==> src/rtl/mem_pkg.sv <==
// Shared types for the load/store sequencer: access size codes, FSM states and a
// byte-count helper.
package mem_pkg;

  typedef enum logic [1:0] {
    SZ_B = 2'd0,
    SZ_H = 2'd1,
    SZ_W = 2'd2,
    SZ_D = 2'd3
  } size_e;

  typedef enum logic [2:0] {
    StIdle,
    StLdReq,
    StLdWait,
    StRmwRd,
    StRmwWait,
    StStWr,
    StResp
  } state_e;

  function automatic logic [3:0] bytes(size_e size);
    unique case (size)
      SZ_B:    return 4'd1;
      SZ_H:    return 4'd2;
      SZ_W:    return 4'd4;
      default: return 4'd8;
    endcase
  endfunction

endpackage

==> src/rtl/mem_lane_align.sv <==
// Big-endian lane handling: extracts and extends the top N bytes of a doubleword read,
// and merges N store bytes over the top of a doubleword read.
module mem_lane_align
  import mem_pkg::*;
(
  input  size_e       size,
  input  logic        is_signed,
  input  logic [63:0] rdata,
  input  logic [63:0] wdata,
  output logic [63:0] load_data,
  output logic [63:0] merge_data
);

  always_comb begin
    load_data  = '0;
    merge_data = '0;
    unique case (size)
      SZ_B: begin
        load_data  = {{56{is_signed & rdata[63]}}, rdata[63:56]};
        merge_data = {wdata[7:0], rdata[55:0]};
      end
      SZ_H: begin
        load_data  = {{48{is_signed & rdata[63]}}, rdata[63:48]};
        merge_data = {wdata[15:0], rdata[47:0]};
      end
      SZ_W: begin
        load_data  = {{32{is_signed & rdata[63]}}, rdata[63:32]};
        merge_data = {wdata[31:0], rdata[31:0]};
      end
      SZ_D: begin
        load_data  = rdata;
        merge_data = wdata;
      end
    endcase
  end

endmodule

==> src/rtl/mem_access_unit.sv <==
// Load/store sequencer in front of a big-endian 64-bit DataMemory: one request in flight,
// read-modify-write for sub-doubleword stores, one response per request.
module mem_access_unit
  import mem_pkg::*;
#(
  parameter int unsigned MEM_BYTES = 1024
) (
  input  logic        clk,
  input  logic        rst_n,
  input  logic        req_valid,
  output logic        req_ready,
  input  logic        req_is_load,
  input  logic [1:0]  req_size,
  input  logic        req_signed,
  input  logic [63:0] req_addr,
  input  logic [63:0] req_wdata,
  input  logic [4:0]  req_rd,
  output logic        rsp_valid,
  input  logic        rsp_ready,
  output logic [63:0] rsp_data,
  output logic [4:0]  rsp_rd,
  output logic        rsp_is_load,
  output logic        rsp_err,
  output logic [63:0] mem_address,
  output logic        mem_read,
  output logic        mem_write,
  output logic [63:0] mem_wdata,
  input  logic [63:0] mem_rdata
);

  state_e      state_q, state_d;
  logic [63:0] addr_q, addr_d;
  logic [63:0] wdata_q, wdata_d;
  size_e       size_q, size_d;
  logic        sgn_q, sgn_d;
  logic [4:0]  rd_q, rd_d;
  logic        is_load_q, is_load_d;
  logic        err_q, err_d;
  logic [63:0] data_q, data_d;

  size_e       req_size_e;
  logic        fault;
  logic [63:0] load_ext;
  logic [63:0] merge_data;

  assign req_size_e = size_e'(req_size);
  // Unsigned 64-bit compare: huge addresses fault instead of wrapping.
  assign fault = ((req_addr[2:0] & 3'(bytes(req_size_e) - 4'd1)) != 3'd0) ||
                 (req_addr > 64'(MEM_BYTES - 8));

  mem_lane_align u_align (
    .size       (size_q),
    .is_signed  (sgn_q),
    .rdata      (mem_rdata),
    .wdata      (wdata_q),
    .load_data  (load_ext),
    .merge_data (merge_data)
  );

  always_comb begin
    state_d   = state_q;
    addr_d    = addr_q;
    wdata_d   = wdata_q;
    size_d    = size_q;
    sgn_d     = sgn_q;
    rd_d      = rd_q;
    is_load_d = is_load_q;
    err_d     = err_q;
    data_d    = data_q;
    unique case (state_q)
      StIdle: begin
        if (req_valid) begin
          addr_d    = req_addr;
          wdata_d   = req_wdata;
          size_d    = req_size_e;
          sgn_d     = req_signed;
          rd_d      = req_rd;
          is_load_d = req_is_load;
          err_d     = fault;
          data_d    = '0;
          if (fault)                   state_d = StResp;
          else if (req_is_load)        state_d = StLdReq;
          else if (req_size_e == SZ_D) state_d = StStWr;
          else                         state_d = StRmwRd;
        end
      end
      StLdReq:  state_d = StLdWait;
      StLdWait: begin
        data_d  = load_ext;
        state_d = StResp;
      end
      StRmwRd:  state_d = StRmwWait;
      StRmwWait: begin
        // Merged doubleword replaces the store data so ST_WR drives one register.
        wdata_d = merge_data;
        state_d = StStWr;
      end
      StStWr:   state_d = StResp;
      StResp:   if (rsp_ready) state_d = StIdle;
      default:  state_d = StIdle;
    endcase
  end

  always_ff @(posedge clk or negedge rst_n) begin
    if (!rst_n) begin
      state_q   <= StIdle;
      addr_q    <= '0;
      wdata_q   <= '0;
      size_q    <= SZ_B;
      sgn_q     <= 1'b0;
      rd_q      <= '0;
      is_load_q <= 1'b0;
      err_q     <= 1'b0;
      data_q    <= '0;
    end else begin
      state_q   <= state_d;
      addr_q    <= addr_d;
      wdata_q   <= wdata_d;
      size_q    <= size_d;
      sgn_q     <= sgn_d;
      rd_q      <= rd_d;
      is_load_q <= is_load_d;
      err_q     <= err_d;
      data_q    <= data_d;
    end
  end

  assign req_ready   = (state_q == StIdle);
  assign rsp_valid   = (state_q == StResp);
  assign mem_read    = (state_q == StLdReq) || (state_q == StRmwRd);
  assign mem_write   = (state_q == StStWr);
  assign mem_address = addr_q;
  assign mem_wdata   = wdata_q;
  assign rsp_data    = data_q;
  assign rsp_rd      = rd_q;
  assign rsp_is_load = is_load_q;
  assign rsp_err     = err_q;

endmodule
==> config.mk <==
export PLATFORM = ihp-sg13g2
export DESIGN_NAME = mem_access_unit
export DESIGN_NICKNAME = d
export VERILOG_FILES = /design/src/rtl/mem_pkg.sv /design/src/rtl/mem_lane_align.sv /design/src/rtl/mem_access_unit.sv
export SDC_FILE = /design/constraint.sdc
export NUM_CORES = 1
export LEC_CHECK = 0
export ABC_CLOCK_PERIOD_IN_PS = 1000
export BUFFER_PORTS_ARGS = -buffer_cell sg13g2_buf_4
export CAP_MARGIN = 10
export CORE_MARGIN = 20
export CORE_UTILIZATION = 25
export CTS_CLUSTER_DIAMETER = 60
export CTS_CLUSTER_SIZE = 4
export DETAILED_ROUTE_END_ITERATION = 16
export MAX_ROUTING_LAYER = Metal4
export PLACE_DENSITY = 0.44
export RECOVER_POWER = 100
export SYNTH_ARGS = -nofsm -noshare
export SYNTH_HDL_FRONTEND = slang
export SYNTH_SLANG_ARGS = --single-unit
export TNS_END_PERCENT = 1
==> constraint.sdc <==
create_clock -name clk -period 1 [get_ports clk]
set_input_delay 0.2 -clock clk [delete_from_list [all_inputs] [get_ports clk]]
set_output_delay 0.2 -clock clk [all_outputs]
set_load 0.02 [all_outputs]
; Word level (Yosys, flattened, before mapping)
; Cells that the tools add are included.
[totals]
input_bits = 205
regBits = 205
out_inout_bits = 203
wordCells = 54
[classes]
magnitude_cmp = 1
bitwise = 2
eq_ne = 15
add_sub_neg = 1
n_reduce_logical = 13
n_mux = 13
[op_table]
columns = operator, n
row1 = one-hot mux 64 bit (2 select lines), 2
row2 = one-hot mux 64 bit (4 select lines), 1
row3 = one-hot mux 64 bit (3 select lines), 1
row4 = two-way mux 64 bit, 2
row5 = greater-than comparator 64 x 10 -> 1 bit (second input constant), 1
row6 = one-hot mux 3 bit (6 select lines), 1
row7 = two-way mux 3 bit, 5
row8 = == test 3 bit (second input constant), 3
row9 = one-hot mux 3 bit (3 select lines), 1
row10 = == test 2 bit (second input constant), 4
row11 = == test 3 x 2 -> 1 bit (second input constant), 2
row12 = AND reduction 2 bit, 3
row13 = == test 2 x 1 -> 1 bit (second input constant), 2
row14 = zero test 2 bit, 2
row15 = inequality test 2 bit (second input constant), 2
row16 = nonzero test 2 bit, 2
row17 = bitwise AND 3 bit, 1
row18 = == test 3 x 1 -> 1 bit (second input constant), 1
row19 = zero test 3 bit, 1
row20 = AND reduction 3 bit, 1
row21 = nonzero test 3 bit, 1
row22 = subtractor 3 x 1 -> 3 bit (second input constant), 1
row23 = logical OR 1 bit, 2
row24 = inequality test 2 x 1 -> 1 bit (second input constant), 1
row25 = other kinds (2), 2

; Logic depth before layout (Yosys ltp)
; Gate-level depths: netlist of run 1.
[depth]
word_depth = 9
ltp_mapped = 9
ltp_nobuf = 5

; Hierarchy
; From an unflattened synthesis of run 1, not the netlist that was laid out.
[hier_totals]
hier_cells = 1054
area_unflattened_um2 = 20180.7
[modules_own_cells]
columns = mod, seq_area_each_um2, cells_each, n_inst, area_per_inst_um2
row1 = mem_access_unit, 10042.7, 785, 1, 16407.0
row2 = mem_lane_align, 0.0, 269, 1, 3773.7

; Least setup slack after synthesis of run 1
; No wires, ideal clock.
[synth_path]
kind = flip-flop to flip-flop
from = register state_q[0]
to = register data_q[10] (netlist: rsp_data[10])
path_buffers = 3
required_time_ns = 0.882
period_less_slack_ns = 1.023
arrival_time_ns = 0.905
stages_incl_launch_ff = 9
setup_ns = 0.118
slack_ns = -0.023
cell_sequence = dfrbpq_1 > buf_8 > nand2b_2 > nor3_2 > nor2_1 > buf_4 > buf_8 > a22oi_1 > inv_1
[synth_between]
elab_chain_cells = 3
word_cells_on_any_way = 6
cone_classes = eq/ne (2) / mux (1) / reduce/logical (3)
[synth_rtl]
columns = element, line_no
row1 = start: declaration, mem_access_unit.sv:31  ; state_e state_q, state_d;
row2 = start signal: assignment, mem_access_unit.sv:106  ; state_q <= StIdle;
row3 = start signal: assignment, mem_access_unit.sv:116  ; state_q <= state_d;
row4 = == test 3 x 2 -> 1 bit / zero test 3 bit (equally long branches), mem_access_unit.sv:70  ; unique case (state_q)
row5 = nonzero test 2 bit (no source line) / inequality test 2 bit (equally long branches), n/a
row6 = AND reduction 2 bit (no source line), n/a
row7 = end signal: assignment, mem_access_unit.sv:124  ; data_q <= data_d;
row8 = end: declaration, mem_access_unit.sv:39  ; logic [63:0] data_q, data_d;
; Several ways; a longest one is shown, not always the timed one.
; A chain may end at the register's enable or synchronous reset.

; Final worst setup path of run 1
[layout_path]
from = register state_q[0]
to = output port rsp_valid
[layout_between]
elab_chain_cells = 1
[layout_rtl]
columns = element, line_no
row1 = == test 3 bit, mem_access_unit.sv:129  ; assign rsp_valid = (state_q == StResp);
row2 = end: declaration, mem_access_unit.sv:18  ; output logic rsp_valid,
; No other way between the ends.

==> results_dict.tcl, run 1 <==
set metrics [dict create \
    fmax_ghz 0.8657 \
    rsz0062_at_grt "yes" \
    fin_skew_ns 0.01316 \
    p_seq_share_pct 37.0 \
    synth-main-ff-cell "dfrbpq_1" \
    syn_avg_cell_area_um2 18.66 \
    core_area_mm2 0.07266 \
    drc 0 \
    finalPower_mw 49.46 \
    clkLatencyLatePin_ns 0.34 \
    clk_pin_slew_ns 0.02 \
    hp-class "input pin to flip-flop" \
    route.vias.total 9840 \
    crit_family "buffers and inverters" \
    worst_slew_margin_rel_pct 88.76 \
    switching_share_pct 30.09 \
    layout.nets 1898 \
    startpoint "state_q[0]" \
    cpPeakStageDelay_ns 0.20 \
    cts.path.max_buffers 3 \
    critPathMaxFanout 4 \
    cp_cell_sequence "buf_8, nor2b_2, buf_1, and2_1, buf_8" \
    grt_use_total_pct 12.74 \
    ys_seq_elements 205 \
    clockRootBuffer "buf_8" \
    rows 71 \
    floorplan.die.width_um 311.1 \
    drv_fanout 0 \
    violations "setup timing" \
    antenna_found_initial 0 \
    place_congestion 0.8033 \
    synth_area_mm2 0.01838 \
    h-tree-depth 3 \
    vias_per_cell 5.785 \
    fin_area_mm2 0.02903 \
    end_kind "primary output" \
    dpl.hpwl_um 59450 \
    p_leak_nw 2972 \
    numCtsBuffers 63 \
    cp-start-kind "flip-flop" \
    combPwrFrac_pct 38.6 \
    cp_num_buf_inv 3 \
    internal_power_mw 34.57 \
    die_area_mm2 0.09680 \
    grt_pass1_vias 10930 \
    yosysSeqAreaShare_pct 54.65 \
    max_slew.worst_pin.slew_ns 0.2819 \
    initial_core_util_pct 25.29 \
    period_needed_ns 1.155 \
    synth_top_area_cell "dfrbpq_1" \
    setup-violations-final 173 \
    io_buffer_count 407 \
    synth_top_area_share_pct 54.65 \
    syn_nets 1190 \
    diodes 0 \
    cts_sinks 205 \
    place_area_mm2 0.02680 \
    dr.pass1.iters 4 \
    grt_max_degree 9 \
    post-route-period-util_pct 115.5 \
    arrival_ns 0.96 \
    cp_common_cell "buf_8" \
    postRouteWirelength_um 69630 \
    maxCapViolCount 0 \
    wl_per_cell_um 40.94 \
    path_class "flip-flop to primary output" \
    synth_area_leaders "dfrbpq_1, mux2_1, a21oi_1" \
    outcome "complete, but fails checks" \
    setup_slack_ns -0.1551 \
    clkPwrFrac_pct 24.4 \
    finalHoldViolations 0 \
    dieHeight_um 311.1 \
    drive_gt1_share_pct 30.69 \
    switching_power_mw 14.88 \
    p_per_area_mw_per_mm2 1704 \
    hold_start "req_size[1]" \
    r2r_start "state_q[2]" \
    overflow 0 \
    drt-initial-drc-count 495 \
    syn_to_final_growth_pct 57.96 \
    cts_tree "built" \
    synth_cell_types 29 \
    final_max_slew_viol_count 0 \
    critPathSlowestCell "dfrbpq_2" \
    pin_count 408 \
    synth_warnings 1 \
    vdd_drop_max_uv 24070 \
    well_tap_count 0 \
    drtAntennaViolNets 0 \
    syn_inst 985 \
    grt_pass1_wl_um 95930 \
    worstPathRequired_ns 0.80 \
]
-- placed cells by master, fill, tap and decap left out, drive strengths merged --
cell type,count
a21o,12
o21ai,126
nand3,2
a22oi,15
nand2b,9
or2,1
nor4,14
nor2b,27
nand3b,1
mux4,15
nand2,132
inv,28
a21oi,148
mux2,89
a221oi,2
nor2,27
nor3,6
nand4,4
dlygate4sd3,2
and4,1
and2,47
buf,788
dfrbpq,205
-- through the flow --
step,std cells,utilization [%],setup TNS (ns),worst slack [ns],hold WS [ns]
after floorplan,985,-,-1.019,-0.02303,0.2970
after global placement,1613,36.88,-25.55,-0.4693,0.2766
after detailed placement,1613,36.88,-26.93,-0.4604,0.2787
after CTS,1694,41.57,-8.404,-0.1757,0.008838
after global routing,1701,39.96,-28.48,-0.2460,0.004002
final,1701,39.96,-11.33,-0.1551,0.04625
-- synthesized netlist by cell type, types with 2 or more instances --
cell	number
nand2_1	132
nand4_1	4
buf_2	27
nand2b_1	8
mux4_1	15
buf_8	15
a22oi_1	15
dfrbpq_1	205
a221oi_1	2
a21oi_1	147
and2_1	47
a21o_1	12
buf_1	29
nand3_1	2
nor2_1	27
buf_4	11
inv_1	20
mux2_1	89
nor2b_1	27
nor3_1	5
nor4_1	13
o21ai_1	126
-- kinds of logic after synthesis --
logic type / share of synthesized area, %
DFF: 54.65
buffers and inverters: 5.865
and+or+nand+nor: 12.16
muxes: 11.90
AOI/OAI and AO/OA: 15.43
-- path summary, 6_finish.rpt --
kind | end | cells after the start | slack, ns
max in group asynchronous | rsp_data[56] | 4 | 0.05
min in group asynchronous | rsp_rd[4] | 1 | 0.21
max reg2reg | mem_wdata[47] | 9 | -0.13
min reg2reg | rsp_data[48] | 2 | 0.28
min | size_q[1] | 3 | 0.05
max | rsp_valid | 5 | -0.16
-- power groups by stage --
stage	registers, mW	logic (mW)	clock network, mW
final	18.3	19.1	12.1
after floorplan	19.8	7.59	0
after global placement	18.4	19.6	0
after global routing	18.7	20.5	12.6
after CTS	18.5	20.7	12.2
after detailed placement	18.4	19.6	0
-- cell type report --
| cell class | instances | area [um2] |
|---|---|---|
| multi-input combinational | 678 | 7441 |
| inverter | 20 | 110.7 |
| clock buffer | 65 | 2752 |
| clock inverter | 8 | 48.99 |
| fill | 4564 | 43630 |
| timing repair buffer | 725 | 8608 |
| sequential | 205 | 10070 |
-- state kept, by name, summed over array words and instances (netlist names) --
signal,count
rsp_is_load,1
size_q,2
rsp_err,1
mem_wdata,64
rsp_data,64
state_q,3
rsp_rd,5
mem_address,64
sgn_q,1
-- worst reg2reg max path, stage delays in order, from the launching register on --
cell and delay, ns:
dfrbpq_2 0.20, buf_4 0.11, nor3_2 0.04, buf_2 0.10, a21oi_2 0.13, buf_8 0.14
buf_8 0.10, buf_1 0.08, nand2_1 0.06, o21ai_1 0.04
-- timing repair --
| action | 4_1_cts | 5_1_grt |
|---|---|---|
| setup endpoints to repair | 209 | 215 |
| hold buffers | 0 | 2 |
| pin swaps | 28 | 15 |
| resized for setup | 102 | 65 |
| setup buffers | 8 | 5 |
| hold endpoints to repair | 0 | 2 |
-- metal layers --
metal   wire length, um  GRT usage (%)
Metal2            32480          19.87
Metal3            36130          17.10
Metal4             1026         0.1007
Metal5                0              -
(Power assumes the default switching activity.)
==> run 2: changes to the inputs <==
- ABC_CLOCK_PERIOD_IN_PS: 1000 -> 1350
- PLACE_DENSITY: 0.44 -> 0.42
- clock period: 1 -> 1.35 ns (I/O delays scaled with it)
==> run 2 against run 1 <==
- the flow now finishes without violations
- global-route usage barely moved
- flip-flop and latch count did not move
- count of clock-buffer cells in the layout did not move
- largest cell class unchanged
==> results_dict.tcl, run 2 (same netlist as run 1, synthesis figures left out) <==
set metrics [dict create \
    outcome "completed" \
    fmax_ghz 0.7583 \
    maxCapViolCount 0 \
    grt_pass1_wl_um 95060 \
    floorplan.die.width_um 311.1 \
    hp-class "input pin to flip-flop" \
    arrival_ns 1.54 \
    diodes 0 \
    ctsHoldBuffers 0 \
    p_leak_nw 3077 \
    cp_common_cell "nor4_1" \
    initial_core_util_pct 25.29 \
    path_class "input pin to flip-flop" \
    clockRootBuffer "buf_8" \
    rsz0062_at_grt "yes" \
    clkLatencyLatePin_ns 0.35 \
    place_congestion 0.7938 \
    rows 71 \
    cts.path.max_buffers 3 \
    dieHeight_um 311.1 \
    max_slew.worst_pin.slew_ns 0.5224 \
    die_area_mm2 0.09680 \
    cts_tree "built" \
    end_kind "flip-flop" \
    clk_pin_slew_ns 0.02 \
    drc 0 \
    drt-initial-drc-count 428 \
    worst_slew_margin_rel_pct 79.17 \
    well_tap_count 0 \
    numCtsBuffers 64 \
    p_per_area_mw_per_mm2 1291 \
    period_needed_ns 1.319 \
    wl_per_cell_um 44.04 \
    grt_use_total_pct 12.70 \
    final_core_util_pct 36.24 \
    vias_per_cell 5.976 \
    grt_pass1_vias 10380 \
    setup-violations-final 0 \
    cpPeakStageDelay_ns 0.44 \
    cp_cell_sequence "buf_4, nor4_1, and4_1, nand4_1, nor4_1, a21o_1" \
    finalHoldViolations 0 \
    post-route-period-util_pct 97.69 \
    postCtsSetupBuffers 0 \
    multi_input_area_mm2 0.007259 \
    dp_cells 1497 \
    seq_area_mm2 0.01004 \
    dr.pass1.iters 4 \
    drv_fanout 0 \
    route.vias.total 9401 \
    finalPower_mw 33.99 \
    overflow 0 \
    nFillCells 4749 \
    cp-start-kind "input pin" \
    stdcell_count 1573 \
    h-tree-depth 3 \
    vdd_drop_max_uv 23480 \
    hold_depth 2 \
    drtAntennaViolNets 0 \
    dpl.hpwl_um 59010 \
    worstPathRequired_ns 1.57 \
    layout_commonest_cell "buf_1" \
    grt_max_degree 9 \
    cts_sinks 205 \
    postRouteWirelength_um 69280 \
    final_max_slew_viol_count 0 \
    drive_gt1_share_pct 21.23 \
    syn_to_final_growth_pct 43.28 \
    io_buffer_count 407 \
    worst-r2r-cell-count 8 \
    final_cell_mix "buf_1, buf_4, dfrbpq_1" \
    pin_count 408 \
    layout.nets 1768 \
    fin_skew_ns 0.01068 \
    critPathSlowestCell "nor4_1" \
    antenna_found_initial 0 \
    core_area_mm2 0.07266 \
    critPathMaxFanout 4 \
]
==> run 2: cell count changes in the layout (fill, tap and decap cells not counted), sizes merged <==
cell / change
inv: +3
dlygate4sd3: -2
buf: -129
==> run 2: timing repair <==
item	4_1_cts	5_1_grt
endpoints found under the setup margin	1	27
resized for setup	1	2
endpoints found under the hold margin	0	0
gates cloned	0	0
==> run 2: cell type report <==
type | instances | share of cell area (%)
timing repair buffer | 594 | 23.17
clock inverter | 11 | 0.2549
multi-input combinational | 678 | 27.57
clock buffer | 65 | 10.45
sequential | 205 | 38.14
inverter | 20 | 0.4134
==> run 2: path summary, 6_finish.rpt <==
kind | from | endpoint | slack, ns
setup / recovery | req_addr[48] | state_q[0] | 0.03
hold / removal | req_rd[0] | rsp_rd[0] | 0.12
setup reg to reg | state_q[0] | rsp_data[24] | 0.10
hold reg to reg | mem_wdata[54] | mem_wdata[54] | 0.28
max in group asynchronous | rst_n | mem_wdata[17] | 0.29
min in group asynchronous | rst_n | mem_address[12] | 0.44
==> run 2: worst max-delay path, delay by kind of cell <==
family / cells / cell delay (ns)
AO/OA/AOI/OAI: 1 / 0.22
buffers and inverters: 1 / 0.06
AND/OR/NAND/NOR: 4 / 0.99
==> run 2: power breakdown <==
part	total [mW]	switching, mW	internal, mW
registers	13.5	1.26	12.3
logic	11.4	6.82	4.59
clock network	9.03	2.55	6.48
==> run 2: per-stage QoR <==
| stage | cell area (um2) | setup slack [ns] | TNS (ns) | hold slack (ns) |
|---|---|---|---|---|
| floorplan | 18380 | 0.2624 | 0 | 0.3194 |
| global placement | 25190 | -0.1437 | -0.4745 | 0.2772 |
| detailed placement | 25190 | -0.1246 | -0.4137 | 0.2800 |
| CTS | 28020 | 0.03322 | 0 | 0.08048 |
| global route | 26330 | -0.03169 | -0.2189 | 0.06108 |
| finish | 26330 | 0.03124 | 0 | 0.1195 |
==> run 2: routing by layer <==
metal / up-vias / wire [um] / GRT usage, %
Metal1: 4802 / - / -
Metal2: 4506 / 33160 / 20.27
Metal3: 93 / 35200 / 16.76
Metal4: 0 / 916 / 0.01313
Metal5: - / 0 / -
==> run 3: changes to the inputs <==
==> constraint.sdc (replaced) <==
create_clock -name clk -period 1.35 [get_ports clk]
set_input_delay 0.27 -clock clk [delete_from_list [all_inputs] [get_ports clk]]
set_output_delay 0.27 -clock clk [all_outputs]
set_load 0.05 [all_outputs]
==> run 3 against run 2 <==
- power rose by 9.5%
- worst hold slack barely moved
- flip-flop and latch count did not move
- core utilization rose by 0.35 points
- maximum frequency rose by 5.3%
- non-clock buffer count did not move
- count of clock-buffer cells in the layout did not move
- critical path depth fell by 3
- register-to-register slack improved by 0.05 ns
- combinational power rose by 28%
- global-route usage did not move
- sequential power barely moved
- critical path type is now flip-flop to primary output
- largest power group is now combinational cells
- highest routed layer unchanged
==> results_dict.tcl, run 3 (same netlist as run 1, synthesis figures left out) <==
set metrics [dict create \
    outcome "completed" \
    r2r_end "mem_address[22]" \
    well_tap_count 0 \
    vdd_drop_max_uv 23550 \
    r2r_slack_ns 0.15 \
    hold_start "req_rd[0]" \
    p_leak_nw 3071 \
    hold_depth 2 \
    layout_commonest_cell "buf_1" \
    post_cts_resized 1 \
    clkPwrFrac_pct 24.3 \
    antenna_found_initial 0 \
    drive_gt1_share_pct 23.46 \
    fmax_ghz 0.7986 \
    period_needed_ns 1.252 \
    rsz0062_at_grt "yes" \
    wl_per_cell_um 44.05 \
    dpl.hpwl_um 59010 \
    die_area_mm2 0.09680 \
    internal_power_mw 23.63 \
    worstPathRequired_ns 1.08 \
    dr.pass1.iters 4 \
    final_max_slew_viol_count 0 \
    pin_count 408 \
    nFillCells 4714 \
    dp_cells 1497 \
    h-tree-depth 3 \
    critPathMaxFanout 6 \
    clockRootBuffer "buf_8" \
    worst-r2r-cell-count 5 \
    route.vias.total 9401 \
    min_delay_worst_endpoint "rsp_rd[0]" \
    cts.path.max_buffers 3 \
    clk_pin_slew_ns 0.02 \
    r2r_start "state_q[2]" \
    p_per_area_mw_per_mm2 1399 \
    grt_max_degree 9 \
    finalHoldViolations 0 \
    switching_power_mw 13.58 \
    switching_share_pct 36.50 \
    core_area_mm2 0.07266 \
    syn_to_final_growth_pct 44.68 \
    cts_tree "built" \
    clkLatencyLatePin_ns 0.35 \
    place_congestion 0.7938 \
    post-route-period-util_pct 92.76 \
    initial_core_util_pct 25.29 \
    cts_sinks 205 \
    drt-initial-drc-count 374 \
    stdcell_count 1573 \
    final_cell_mix "buf_1, buf_4, dfrbpq_1" \
    layout.nets 1768 \
    combPwrFrac_pct 39.3 \
    drc 0 \
    max_slew.worst_pin.slew_ns 0.2931 \
    grt_pass1_vias 10380 \
    place_area_mm2 0.02519 \
    vias_per_cell 5.976 \
    setup-violations-final 0 \
    drtAntennaViolNets 0 \
    p_seq_share_pct 36.5 \
    fin_skew_ns 0.009898 \
    final_core_util_pct 36.60 \
    postCtsSetupBuffers 0 \
    diodes 0 \
    worst_slew_margin_rel_pct 88.31 \
    numCtsBuffers 64 \
    ctsHoldBuffers 0 \
    fin_area_mm2 0.02659 \
    io_buffer_count 407 \
    maxCapViolCount 0 \
    postRouteWirelength_um 69290 \
    overflow 0 \
    rows 71 \
    path_class "flip-flop to primary output" \
    end_kind "primary output" \
    dieHeight_um 311.1 \
    drv_fanout 0 \
    hp-class "input pin to flip-flop" \
    cp-start-kind "flip-flop" \
    grt_use_total_pct 12.70 \
    grt_pass1_wl_um 95060 \
    arrival_ns 0.98 \
    floorplan.die.width_um 311.1 \
]
[run 3: cell types whose count changed in the layout (fill, tap and decap cells not counted), moves of 2 or more]
| cell | previous run | this run |
|---|---|---|
| dfrbpq_1 | 205 | 203 |
| buf_8 | 19 | 21 |
| dfrbpq_2 | 0 | 2 |
| buf_1 | 335 | 305 |
| buf_4 | 216 | 244 |
[run 3: worst max-delay path, cell delays in order (launching register included)]
cell and delay, ns:
dfrbpq_1 0.21, buf_2 0.12, nor3_1 0.13, buf_4 0.17
[run 3: per-stage QoR]
stage	power [mW]	setup WS [ns]	hold WS [ns]	TNS [ns]
6_report	37.21	0.09774	0.1195	0
5_1_grt	38.96	-0.008035	0.06105	-0.009109
4_1_cts	39.25	0.008093	0.08048	0
3_5_place_dp	30.15	-0.1246	0.2800	-0.4137
3_3_place_gp	30.16	-0.1437	0.2772	-0.4745
2_1_floorplan	23.24	0.2624	0.3194	0
[run 3: layout make-up]
cell class	count	area [um2]	area share [%]
multi-input cells	678	7278	27.37
inverters	20	108.9	0.4094
repair buffers	594	6338	23.83
clock inverters	11	67.13	0.2525
clock buffers	65	2752	10.35
flip-flops and latches	205	10050	37.78
[run 3: how the worst max path moves through the flow]
stage | startpoint | cells after the start | endpoint
finish | state_q[2] | 3 | req_ready
global placement | req_addr[48] | 6 | state_q[0]
floorplan | req_addr[20] | 5 | state_q[0]
global route | state_q[2] | 3 | req_ready
detailed placement | req_addr[48] | 6 | state_q[0]
CTS | state_q[1] | 3 | rsp_valid
[run 3: power by group through the flow]
stage	Combinational, mW	Clock (mW)	Sequential [mW]
after floorplan	5.67	0	17.6
after global placement	16.4	0	13.8
after detailed placement	16.4	0	13.8
after CTS	16.4	9.11	13.8
after global routing	15.7	9.39	13.9
final	14.6	9.03	13.6
[run 3: metal layers]
layer | up-vias | global-route usage [%] | routed length [um]
Metal1 | 4803 | - | -
Metal5 | - | - | 0
Metal2 | 4512 | 20.27 | 33160
Metal3 | 86 | 16.76 | 35260
Metal4 | 0 | 0.01313 | 871
